## src/rtl/bit_serializer_pkg.sv

```systemverilog
// Shared definitions for the bit_serializer block: FSM state encodings,
// default geometry and the slot-counter width helper.
package bit_serializer_pkg;

  localparam int DEFAULT_WIDTH    = 8;
  localparam int DEFAULT_IDLE_GAP = 1;

  typedef enum logic [1:0] {
    ST_IDLE  = 2'd0,
    ST_SHIFT = 2'd1,
    ST_PAR   = 2'd2,
    ST_GAP   = 2'd3
  } state_t;

  // One counter serves both the data slots and the gap, so it must hold the larger of the two.
  function automatic int cnt_width(input int width, input int gap);
    int m;
    m = (width > gap) ? width : gap;
    return $clog2(m + 1);
  endfunction

endpackage

```

## src/rtl/bit_serializer_slot.sv

```systemverilog
// Loadable up-counter with a runtime terminal value; saturates at the terminal
// value so it never wraps inside a word or gap.
module slot_counter #(
  parameter int CNT_W = 4
) (
  input  logic             clk,
  input  logic             rst_n,
  input  logic             i_load,
  input  logic             i_inc,
  input  logic [CNT_W-1:0] i_term,
  output logic [CNT_W-1:0] o_count,
  output logic             o_tc
);

  logic [CNT_W-1:0] r_count;

  always_ff @(posedge clk or negedge rst_n) begin
    if (!rst_n) begin
      r_count <= '0;
    end else if (i_load) begin
      r_count <= '0;
    end else if (i_inc && (r_count != i_term)) begin
      r_count <= r_count + 1'b1;
    end
  end

  assign o_count = r_count;
  assign o_tc    = (r_count == i_term);

endmodule

```

## src/rtl/bit_serializer.sv

```systemverilog
// Parallel-to-serial feeder: accepts a word on valid/ready and emits it MSB-first
// on en/d, followed by IDLE_GAP quiet cycles. Define SERIALIZER_PARITY_EN for an even-parity slot.
module bit_serializer
  import bit_serializer_pkg::*;
#(
  parameter int WIDTH    = DEFAULT_WIDTH,
  parameter int IDLE_GAP = DEFAULT_IDLE_GAP
) (
  input  logic             clk,
  input  logic             rst_n,
  input  logic [WIDTH-1:0] in_data,
  input  logic             in_valid,
  output logic             in_ready,
  output logic             en,
  output logic             d,
  output logic             busy,
  output logic             done
);

  localparam int               CNT_W      = cnt_width(WIDTH, IDLE_GAP);
  localparam logic [CNT_W-1:0] SHIFT_TERM = CNT_W'(WIDTH - 1);
  localparam logic [CNT_W-1:0] GAP_TERM   = (IDLE_GAP > 0) ? CNT_W'(IDLE_GAP - 1) : '0;
  localparam state_t           POST_DATA  = (IDLE_GAP > 0) ? ST_GAP : ST_IDLE;
`ifndef SERIALIZER_PARITY_EN
  localparam logic [CNT_W-1:0] PRE_TERM   = CNT_W'(WIDTH - 2);
`endif

  state_t           r_state;
  state_t           w_state_nxt;
  logic [WIDTH-1:0] r_shreg;
  logic [WIDTH-1:0] w_shreg_nxt;
  logic             r_en;
  logic             r_d;
  logic             r_busy;
  logic             r_done;
  logic             w_en_nxt;
  logic             w_d_nxt;
  logic             w_busy_nxt;
  logic             w_done_nxt;
  logic             w_hs;
  logic             w_cnt_load;
  logic             w_cnt_inc;
  logic [CNT_W-1:0] w_term;
  logic [CNT_W-1:0] w_count;
  logic             w_tc;
`ifdef SERIALIZER_PARITY_EN
  logic             r_par;
`endif

  assign in_ready = (r_state == ST_IDLE);
  assign w_hs     = in_valid & in_ready;
  assign w_term   = (r_state == ST_GAP) ? GAP_TERM : SHIFT_TERM;

  slot_counter #(
    .CNT_W (CNT_W)
  ) u_slot_counter (
    .clk     (clk),
    .rst_n   (rst_n),
    .i_load  (w_cnt_load),
    .i_inc   (w_cnt_inc),
    .i_term  (w_term),
    .o_count (w_count),
    .o_tc    (w_tc)
  );

  always_comb begin
    w_state_nxt = r_state;
    w_shreg_nxt = r_shreg;
    w_cnt_load  = 1'b0;
    w_cnt_inc   = 1'b0;
    case (r_state)
      ST_IDLE: begin
        if (w_hs) begin
          w_state_nxt = ST_SHIFT;
          w_shreg_nxt = in_data;
          w_cnt_load  = 1'b1;
        end
      end
      ST_SHIFT: begin
        w_shreg_nxt = r_shreg << 1;
        if (w_tc) begin
`ifdef SERIALIZER_PARITY_EN
          w_state_nxt = ST_PAR;
`else
          w_state_nxt = POST_DATA;
`endif
          w_cnt_load  = 1'b1;
        end else begin
          w_cnt_inc = 1'b1;
        end
      end
`ifdef SERIALIZER_PARITY_EN
      ST_PAR: begin
        w_state_nxt = POST_DATA;
        w_cnt_load  = 1'b1;
      end
`endif
      ST_GAP: begin
        if (w_tc) begin
          w_state_nxt = ST_IDLE;
        end else begin
          w_cnt_inc = 1'b1;
        end
      end
      default: w_state_nxt = ST_IDLE;
    endcase
  end

  // Outputs are registered, so they are decoded from the state being entered.
  always_comb begin
    w_en_nxt   = 1'b0;
    w_d_nxt    = 1'b0;
    w_busy_nxt = (w_state_nxt != ST_IDLE);
    w_done_nxt = 1'b0;
    case (w_state_nxt)
      ST_SHIFT: begin
        w_en_nxt = 1'b1;
        w_d_nxt  = w_shreg_nxt[WIDTH-1];
      end
`ifdef SERIALIZER_PARITY_EN
      ST_PAR: begin
        w_en_nxt = 1'b1;
        w_d_nxt  = r_par;
      end
`endif
      default: begin
        w_en_nxt = 1'b0;
        w_d_nxt  = 1'b0;
      end
    endcase
`ifdef SERIALIZER_PARITY_EN
    w_done_nxt = (r_state == ST_SHIFT) && (w_count == SHIFT_TERM);
`else
    w_done_nxt = (r_state == ST_SHIFT) && (w_count == PRE_TERM);
`endif
  end

  always_ff @(posedge clk or negedge rst_n) begin
    if (!rst_n) begin
      r_state <= ST_IDLE;
      r_shreg <= '0;
      r_en    <= 1'b0;
      r_d     <= 1'b0;
      r_busy  <= 1'b0;
      r_done  <= 1'b0;
    end else begin
      r_state <= w_state_nxt;
      r_shreg <= w_shreg_nxt;
      r_en    <= w_en_nxt;
      r_d     <= w_d_nxt;
      r_busy  <= w_busy_nxt;
      r_done  <= w_done_nxt;
    end
  end

`ifdef SERIALIZER_PARITY_EN
  always_ff @(posedge clk or negedge rst_n) begin
    if (!rst_n) begin
      r_par <= 1'b0;
    end else if (w_hs) begin
      r_par <= ^in_data;
    end
  end
`endif

  assign en   = r_en;
  assign d    = r_d;
  assign busy = r_busy;
  assign done = r_done;

endmodule

```

## config.mk

```make
export PLATFORM = asap7
export DESIGN_NAME = bit_serializer
export DESIGN_NICKNAME = d
export VERILOG_FILES = /design/src/rtl/bit_serializer_pkg.sv /design/src/rtl/bit_serializer_slot.sv /design/src/rtl/bit_serializer.sv
export SDC_FILE = /design/constraint.sdc
export NUM_CORES = 1
export LEC_CHECK = 0
export BUFFER_PORTS_ARGS = -buffer_cell BUFx4_ASAP7_75t_R
export CAP_MARGIN = 5
export CORE_MARGIN = 2
export CORE_UTILIZATION = 50
export CORNER = BC
export DETAILED_ROUTE_END_ITERATION = 8
export GPL_ROUTABILITY_DRIVEN = 0
export PLACE_DENSITY_LB_ADDON = 0.25
export SYNTH_ARGS = -nofsm -noshare
export SYNTH_HDL_FRONTEND = slang
export SYNTH_SLANG_ARGS = --single-unit
```

## constraint.sdc

```tcl
# times in ps, capacitances in fF
create_clock -name clk -period 380 [get_ports clk]
set_input_delay 76 -clock clk [delete_from_list [all_inputs] [get_ports clk]]
set_output_delay 76 -clock clk [all_outputs]
set_load 5 [all_outputs]
```

* Word level (Yosys, flattened, before mapping) *
Cells that the tools add are included.

word-level totals
  bits in registers = 18
  input port bits = 11
  output and inout bits = 5
  logic and storage cells = 41

operators by class
  bitwise gates (word level) = 1
  multiplexer cells = 16
  reductions and logical operators = 8
  equal/unequal tests = 7
  add/sub/neg operators = 1

operator list
  operator               number
  $pmux W8 S2            1
  $mux W4                2
  $mux W8                1
  $mux W1                6
  $mux W2                3
  $pmux W2 S3            1
  $reduce_bool A2 Y1     3
  $add A4 B1 Y4 const B  1
  $eq A2 B1 Y1 const B   2
  $eq A4 B3 Y1           1
  $eq A4 B3 Y1 const B   1
  $ne A4 B3 Y1           1
  $mux W3                1
  $eq A2 B2 Y1 const B   1
  $logic_and A1 B1 Y1    2
  $logic_not A2 Y1       1
  $ne A2 B1 Y1 const B   1
  $pmux W1 S2            1
  $reduce_and A2 Y1      1
  $reduce_or A2 Y1       1
  $and A1 B1 Y1          1

* Longest topological paths before layout *
Gate-level depths: netlist (run 1).

  depth in word-level cells = 8
  mapped depth = 5
  gate-level depth less buffers = 4

* Cells and area by module *
A second synthesis (run 1) with hierarchy kept.

second synthesis, totals
  cell total of the unflattened synthesis = 92
  area total of the unflattened synthesis = 13.282 µm²

modules (own cells, without submodules)
  module          area an instance (µm²)  seq. area each (µm²)  times used  cells an instance
  bit_serializer  9.258                   4.549                 1           62
  slot_counter    4.024                   1.516                 1           30

* Worst setup path before layout (run 1) *
Ideal clock, no wire load.

  path type = register -> output
  start point = register r_state[1]
  end point = output port in_ready
  stages on the path, launching flop included = 4
  required time = 304.0 ps
  setup slack = 192.8 ps
  buffers on the path = 2
  arrival time = 111.2 ps
  cells stage by stage = DFFASRHQNx1 > BUFx3 > BUFx2 > AND2x2

between the ends
  word-level cells in the longest chain between the ends = 1

RTL lines
  item                      RTL line               source
  start: declaration        bit_serializer.sv:28   state_t r_state;
  start signal: assignment  bit_serializer.sv:147  r_state <= w_state_nxt;
  $logic_not A2 Y1          bit_serializer.sv:50   assign in_ready = (r_state == ST_IDLE);
  end: declaration          bit_serializer.sv:13   output logic in_ready,

Every way passes these cells.

* Final worst setup path (run 1) *
  start point = register r_busy, in the netlist busy
  end point = output port busy

RTL lines
  item                      RTL line               source
  start: declaration        bit_serializer.sv:34   logic r_busy;
  start signal: assignment  bit_serializer.sv:151  r_busy <= w_busy_nxt;
  end: declaration          bit_serializer.sv:16   output logic busy,

No word-level cell between the ends.

==> metrics.yaml, run 1 <==
wirelength_um: 231
drt_iter0_drc: 30
clock.fmax_ghz: 3.95
final_area_um2: 16.0
cts_setup_buffers: 0
drive_above_1_share: 0.274
power.leakage_nw: 7.45
coreArea_um2: 24.4
p_per_area_nw_per_um2: 22200
place_area_um2: 15.6
required_ps: 304
drc: 0
syn_avg_cell_area_um2: 0.145
hold_path_class: "flop to flop"
end_kind: "output pin"
clk_pin_slew_ps: 21
rr_worst_depth: 4
grt_pass1_vias: 852
layout_common_cells: "DFFASRHQNx1, TIEHIx1, BUFx4, INVx1"
syn_inst: 89
ys_seq_area_frac: 0.468
io_buffers: 15
ys_warn_count: 1
slowest_stage: "DFFASRHQNx1"
regToRegSetupSlack_ps: 169
gr-total-overflow: 0
clk_path_buf_depth: 2
fin_tns_setup_ps: 0
ys.flop_type: "DFFASRHQNx1"
clockRootBuffer: "BUFx2"
ys_ff_latch: 16
antenna_left: 0
cts_hold_buf: 0
finalCriticalPeriod_ps: 253
firstDrtPassIters: 3
finalHoldViolCount: 0
crit_type: "flop to output pin"
area.growth.synth_to_final_pct: 23.8
postSynth.asyncResetShare: 1.00
vias: 887
clock_sinks: 16
max_slew_margin: 0.668
cap_violations: 0
layout_worst_path_cycle_share: 0.667
syn_area_um2: 12.9
slowest_delay_ps: 86
r2r-start: "busy"
grt_max_degree: 19
grt_first_pass_wirelength_um: 381
cts_inserted_buffers: 3
ys_types: 24
via_per_inst: 5.80
die_area_um2: 82.6
hold_start: "r_shreg[1]"
n_fill_cell: 119
status: "finished clean"
fin_nets: 129
worstMarginPinSlew_ps: 106
setup_violations: 0
postCtsResizedCells: 0
ios: 16
die_y_um: 9.09
die_w_um: 9.09
grt_use_total: 0.0368
grt_setup_unrepaired: "false"
min_path_cells: 1
cp.arrival_ps: 177
clock_latency_ps: 32
wl_per_cell_um: 1.51
drv_slew: 0
cts_max_level: 1
critPathLaunchType: "flop"
hold-path-endpoint: "r_shreg[1]"
initial_core_util: 0.530
finClkSkew_ps: 2.34
crit_chain: "INVx4 > BUFx4"
whs_ps: 37.9
peakVddDrop_uv: 8120
r2r-end: "u_slot_counter.o_count[3]"
num_antenna_cells: 0
crit_fanout: 15
dp_hpwl_um: 180
cts_tree: "built"
row_count: 18
## Yosys cell counts, types with 2 or more instances
library cell,n,area share
AO22x1,5,0.051
OA21x2,6,0.047
INVx1,13,0.044
DFFASRHQNx1,16,0.47
AND4x1,2,0.016
AO21x1,5,0.034
BUFx2,2,0.011
NOR2x1,4,0.027
NAND2x1,4,0.027
AOI22x1,6,0.068
AND3x1,2,0.014
OR3x1,5,0.034
BUFx3,4,0.027
OAI21x1,3,0.027
AND2x2,3,0.020
## metrics by stage
step                std cells   util  worst slack [ps]  power (mW)
floorplan                 104      -               193       0.295
global placement          149  0.640               167       0.312
detailed placement        149  0.640               165       0.316
CTS                       153  0.657               127       0.358
global route              153  0.657               121       0.369
finish                    153  0.657               127       0.356
## sequential cells by signal (all words and copies together), names as in the netlist
| register | count |
|---|---|
| busy | 1 |
| d | 1 |
| done | 1 |
| en | 1 |
| r_shreg | 7 |
| r_state | 1 |
| u_slot_counter.o_count | 4 |
## how the worst max path moves through the flow
stage	end	from
5_1_grt	busy	busy
3_3_place_gp	busy	busy
6_report	busy	busy
2_1_floorplan	in_ready	r_state[1]
3_5_place_dp	busy	busy
4_1_cts	busy	busy
## worst max-delay path, delay by kind of cell, from the launching register on
family / cells / cell delay (ps)
buf+inv: 2 / 57
flops: 1 / 86
## kinds of logic after synthesis
kind of cell,count (synthesis),synth area share
flip-flops,16,0.468
buffers and inverters,21,0.100
XOR/XNOR,1,0.0124
AO/OA/AOI/OAI,28,0.257
other,1,0.00338
AND/OR/NAND/NOR,22,0.159
## per-layer routing
layer  vias to the layer above  routed length (µm)  track usage
M5                           0                  17       0.0170
M3                          48                 116       0.0751
M2                         479                  74       0.0700
M7                           -                   0            0
M4                          17                  23       0.0173
M6                           0                   0            0
M1                         343                   -            -
## power breakdown
group | leakage [nW] | internal (mW) | switching, mW
clock network | 0.283 | 0.0225 | 0.0198
logic | 5.31 | 0.0893 | 0.0865
registers | 1.86 | 0.104 | 0.0343
total | 7.45 | 0.216 | 0.141
## layout make-up
cell class | instances | area, µm² | area share
Inverter | 14 | 0.656 | 0.0409
Tap cell | 36 | 1.05 | 0.0655
Clock buffer | 4 | 0.394 | 0.0246
Multi-Input combinational cell | 51 | 5.54 | 0.346
Tie cell | 16 | 0.700 | 0.0437
Timing Repair Buffer | 16 | 1.62 | 0.101
Sequential cell | 16 | 6.07 | 0.379
(Power assumes the default switching activity.)
==> inputs of run 2 (changes only) <==
- clock period: 380 -> 218 ps (I/O delays scaled with it)
==> metrics.yaml, run 2 (synthesis gave the netlist of run 1 again) <==
p_per_area_nw_per_um2: 38900
clock_sinks: 16
crit_fanout: 13
critPathLaunchType: "flop"
grt_pass1_vias: 829
crit_chain: "AND2x2 > BUFx4"
final_area_um2: 16.2
finalCriticalPeriod_ps: 207
required_ps: 174
layout_worst_path_cycle_share: 0.949
clk_pin_slew_ps: 22
die_area_um2: 82.6
drt_iter0_drc: 59
final_cells: 155
grt_setup_unrepaired: "false"
slowest_stage: "DFFASRHQNx1"
postCtsResizedCells: 0
finalHoldViolCount: 0
grt_max_degree: 17
m4WireLength_um: 24
layout_common_cells: "DFFASRHQNx1, TIEHIx1, BUFx4, INVx1"
firstDrtPassIters: 3
initial_core_util: 0.530
power.leakage_nw: 7.64
cts_tree: "built"
drv_slew: 0
max_slew_margin: 0.748
end_kind: "output pin"
top_register: "r_shreg"
status: "finished clean"
io_buffers: 15
wirelength_um: 231
fin_tns_setup_ps: 0
cp_top_family: "flip-flops"
dp_hpwl_um: 176
antenna_left: 0
clk_path_buf_depth: 2
drive_above_1_share: 0.286
whs_ps: 10.3
crit_type: "flop to output pin"
grt_first_pass_wirelength_um: 368
clockRootBuffer: "BUFx2"
place_area_um2: 15.8
drc: 0
drt-m2-wl_um: 78
power.total_mw: 0.630
setup_violations: 0
cts_setup_buffers: 0
cts_inserted_buffers: 3
cts_hold_buf: 0
route.m3.wl_um: 114
slowest_delay_ps: 77
utilization: 0.664
gr-total-overflow: 0
layout_setup_ws_ps: 11.1
clock_latency_ps: 33
cp.arrival_ps: 163
area.growth.synth_to_final_pct: 25.1
path_buf_inv: 1
row_count: 18
peakVddDrop_uv: 12300
cap_violations: 0
num_antenna_cells: 0
die_w_um: 9.09
via_per_inst: 5.88
vias: 911
dp.cells: 151
fin_nets: 131
hold_path_class: "input pin to async pin"
wl_per_cell_um: 1.49
dp_slack_ps: 41.8
ios: 16
finClkSkew_ps: 2.48
grt_use_total: 0.0353
die_y_um: 9.09
largest_reg_flops: 7
cts_max_level: 1
coreArea_um2: 24.4
clock.fmax_ghz: 4.83
worstMarginPinSlew_ps: 80.5
[run 2: cell count changes in the layout (fill, tap and decap cells not counted), sizes merged]
cell  before  now
BUF       20   22
[run 2: where the power goes]
| group | internal, mW | switching (mW) | total, mW |
|---|---|---|---|
| sequential | 0.181 | 0.0641 | 0.246 |
| clock | 0.0392 | 0.0366 | 0.0758 |
| combinational | 0.161 | 0.147 | 0.308 |
| total | 0.381 | 0.248 | 0.630 |
[run 2: routing by layer]
layer,GRT usage,vias to the layer above,share of wire
M7,0,-,0
M6,0,0,0
M5,0.0181,0,0.056
M4,0.0168,14,0.10
M3,0.0674,58,0.49
M2,0.0710,492,0.34
M1,-,347,-
[run 2: final timing paths]
kind	cells past startpoint	endpoint	startpoint	slack, ps
worst max register to register	3	u_slot_counter.o_count[3]	r_state[1]	38
min in group clk	2	r_shreg[0]	in_data[0]	29
worst min-delay path	1	busy	rst_n	10
worst min register to register	1	r_shreg[1]	r_shreg[1]	38
worst max-delay path	2	in_ready	r_state[1]	11
max in group asynchronous	1	r_shreg[3]	rst_n	195
[run 2: final cells by class]
class	instances	area, µm²
multi-input combinational	51	5.54
inverter	14	0.656
clock buffer	4	0.394
timing repair buffer	18	1.79
tie	16	0.700
fill	124	8.21
tap	36	1.05
sequential	16	6.07
[run 2: worst register-to-register path: cells and delay by family (launching register included)]
kind	cells	stage delay (ps)
flip-flops	1	77
AO/OA/AOI/OAI	3	102
==> inputs of run 3 (changes only) <==
- clock period: 218 -> 250 ps (I/O delays scaled with it)
==> metrics.yaml, run 3 (synthesis gave the netlist of run 1 again) <==
status: "finished clean"
fin_nets: 130
cts_tree: "built"
required_ps: 200
grt_use_total: 0.0354
cts_setup_buffers: 0
r2r-end: "u_slot_counter.o_count[3]"
via_per_inst: 5.87
route.m3.wl_um: 107
wirelength_um: 230
firstDrtPassIters: 3
utilization: 0.660
fin_tns_setup_ps: 0
layout_common_cells: "DFFASRHQNx1, TIEHIx1, BUFx4, INVx1"
coreArea_um2: 24.4
clock_latency_ps: 33
final_area_um2: 16.1
peakVddDrop_uv: 13800
layout_worst_path_cycle_share: 0.786
postCtsResizedCells: 0
path_buf_inv: 2
dp.cells: 150
crit_fanout: 15
worstMarginPinSlew_ps: 73.9
top_register: "r_shreg"
power.total_mw: 0.543
final_cells: 154
cts_inserted_buffers: 3
io_buffers: 15
finClkSkew_ps: 3.16
critPathLaunchType: "flop"
die_w_um: 9.09
wl_per_cell_um: 1.49
grt_setup_unrepaired: "false"
clock.fmax_ghz: 5.09
dp_slack_ps: 76.3
dp_hpwl_um: 181
whs_ps: 16.7
antenna_left: 0
drc: 0
gr-total-overflow: 0
power.leakage_nw: 7.55
slowest_stage: "DFFASRHQNx1"
drv_slew: 0
row_count: 18
area.growth.synth_to_final_pct: 24.4
cap_violations: 0
num_antenna_cells: 0
dr.max_layer_used: "M5"
cts_hold_buf: 0
max_slew_margin: 0.769
cp.arrival_ps: 146
initial_core_util: 0.530
drt-m2-wl_um: 80
m4WireLength_um: 21
ios: 16
grt_max_degree: 17
end_kind: "output pin"
vias: 904
crit_chain: "INVx4 > BUFx4"
die_y_um: 9.09
clk_pin_slew_ps: 22
grt_first_pass_wirelength_um: 364
p_per_area_nw_per_um2: 33700
clockRootBuffer: "BUFx2"
rr_worst_depth: 4
grt_pass1_vias: 806
layout_setup_ws_ps: 53.5
drt_iter0_drc: 24
regToRegSetupSlack_ps: 72
finalCriticalPeriod_ps: 196
drive_above_1_share: 0.280
setup_violations: 0
crit_type: "flop to output pin"
n_fill_cell: 117
cp_top_family: "flip-flops"
clock_sinks: 16
die_area_um2: 82.6
cts_max_level: 1
slowest_delay_ps: 65
place_area_um2: 15.7
largest_reg_flops: 7
r2r-start: "busy"
finalHoldViolCount: 0
clk_path_buf_depth: 2
hold_path_class: "input pin to async pin"
run 3: power breakdown:
group          switching [mW]  internal (mW)
sequential             0.0538          0.158
combinational           0.130          0.136
clock                  0.0308         0.0342
total                   0.214          0.329
run 3: how the worst max path moves through the flow:
stage          startpoint                        end  depth (start not counted)
3_5_place_dp         busy  u_slot_counter.o_count[3]                          4
4_1_cts              busy                       busy                          2
2_1_floorplan  r_state[1]                   in_ready                          3
3_3_place_gp         busy  u_slot_counter.o_count[3]                          4
6_report             busy                       busy                          2
5_1_grt              busy                       busy                          2
run 3: cell type report:
type	count	area, µm²	area share
multi-input combinational	51	5.54	0.344
timing repair buffer	17	1.71	0.106
inverter	14	0.656	0.0407
sequential	16	6.07	0.376
tap	36	1.05	0.0652
clock buffer	4	0.394	0.0244
tie	16	0.700	0.0434
run 3: layer usage:
layer | GRT usage | vias up
M4 | 0.0143 | 15
M5 | 0.0222 | 0
M3 | 0.0659 | 61
M6 | 0 | 0
M7 | 0 | -
M1 | - | 345
M2 | 0.0720 | 483
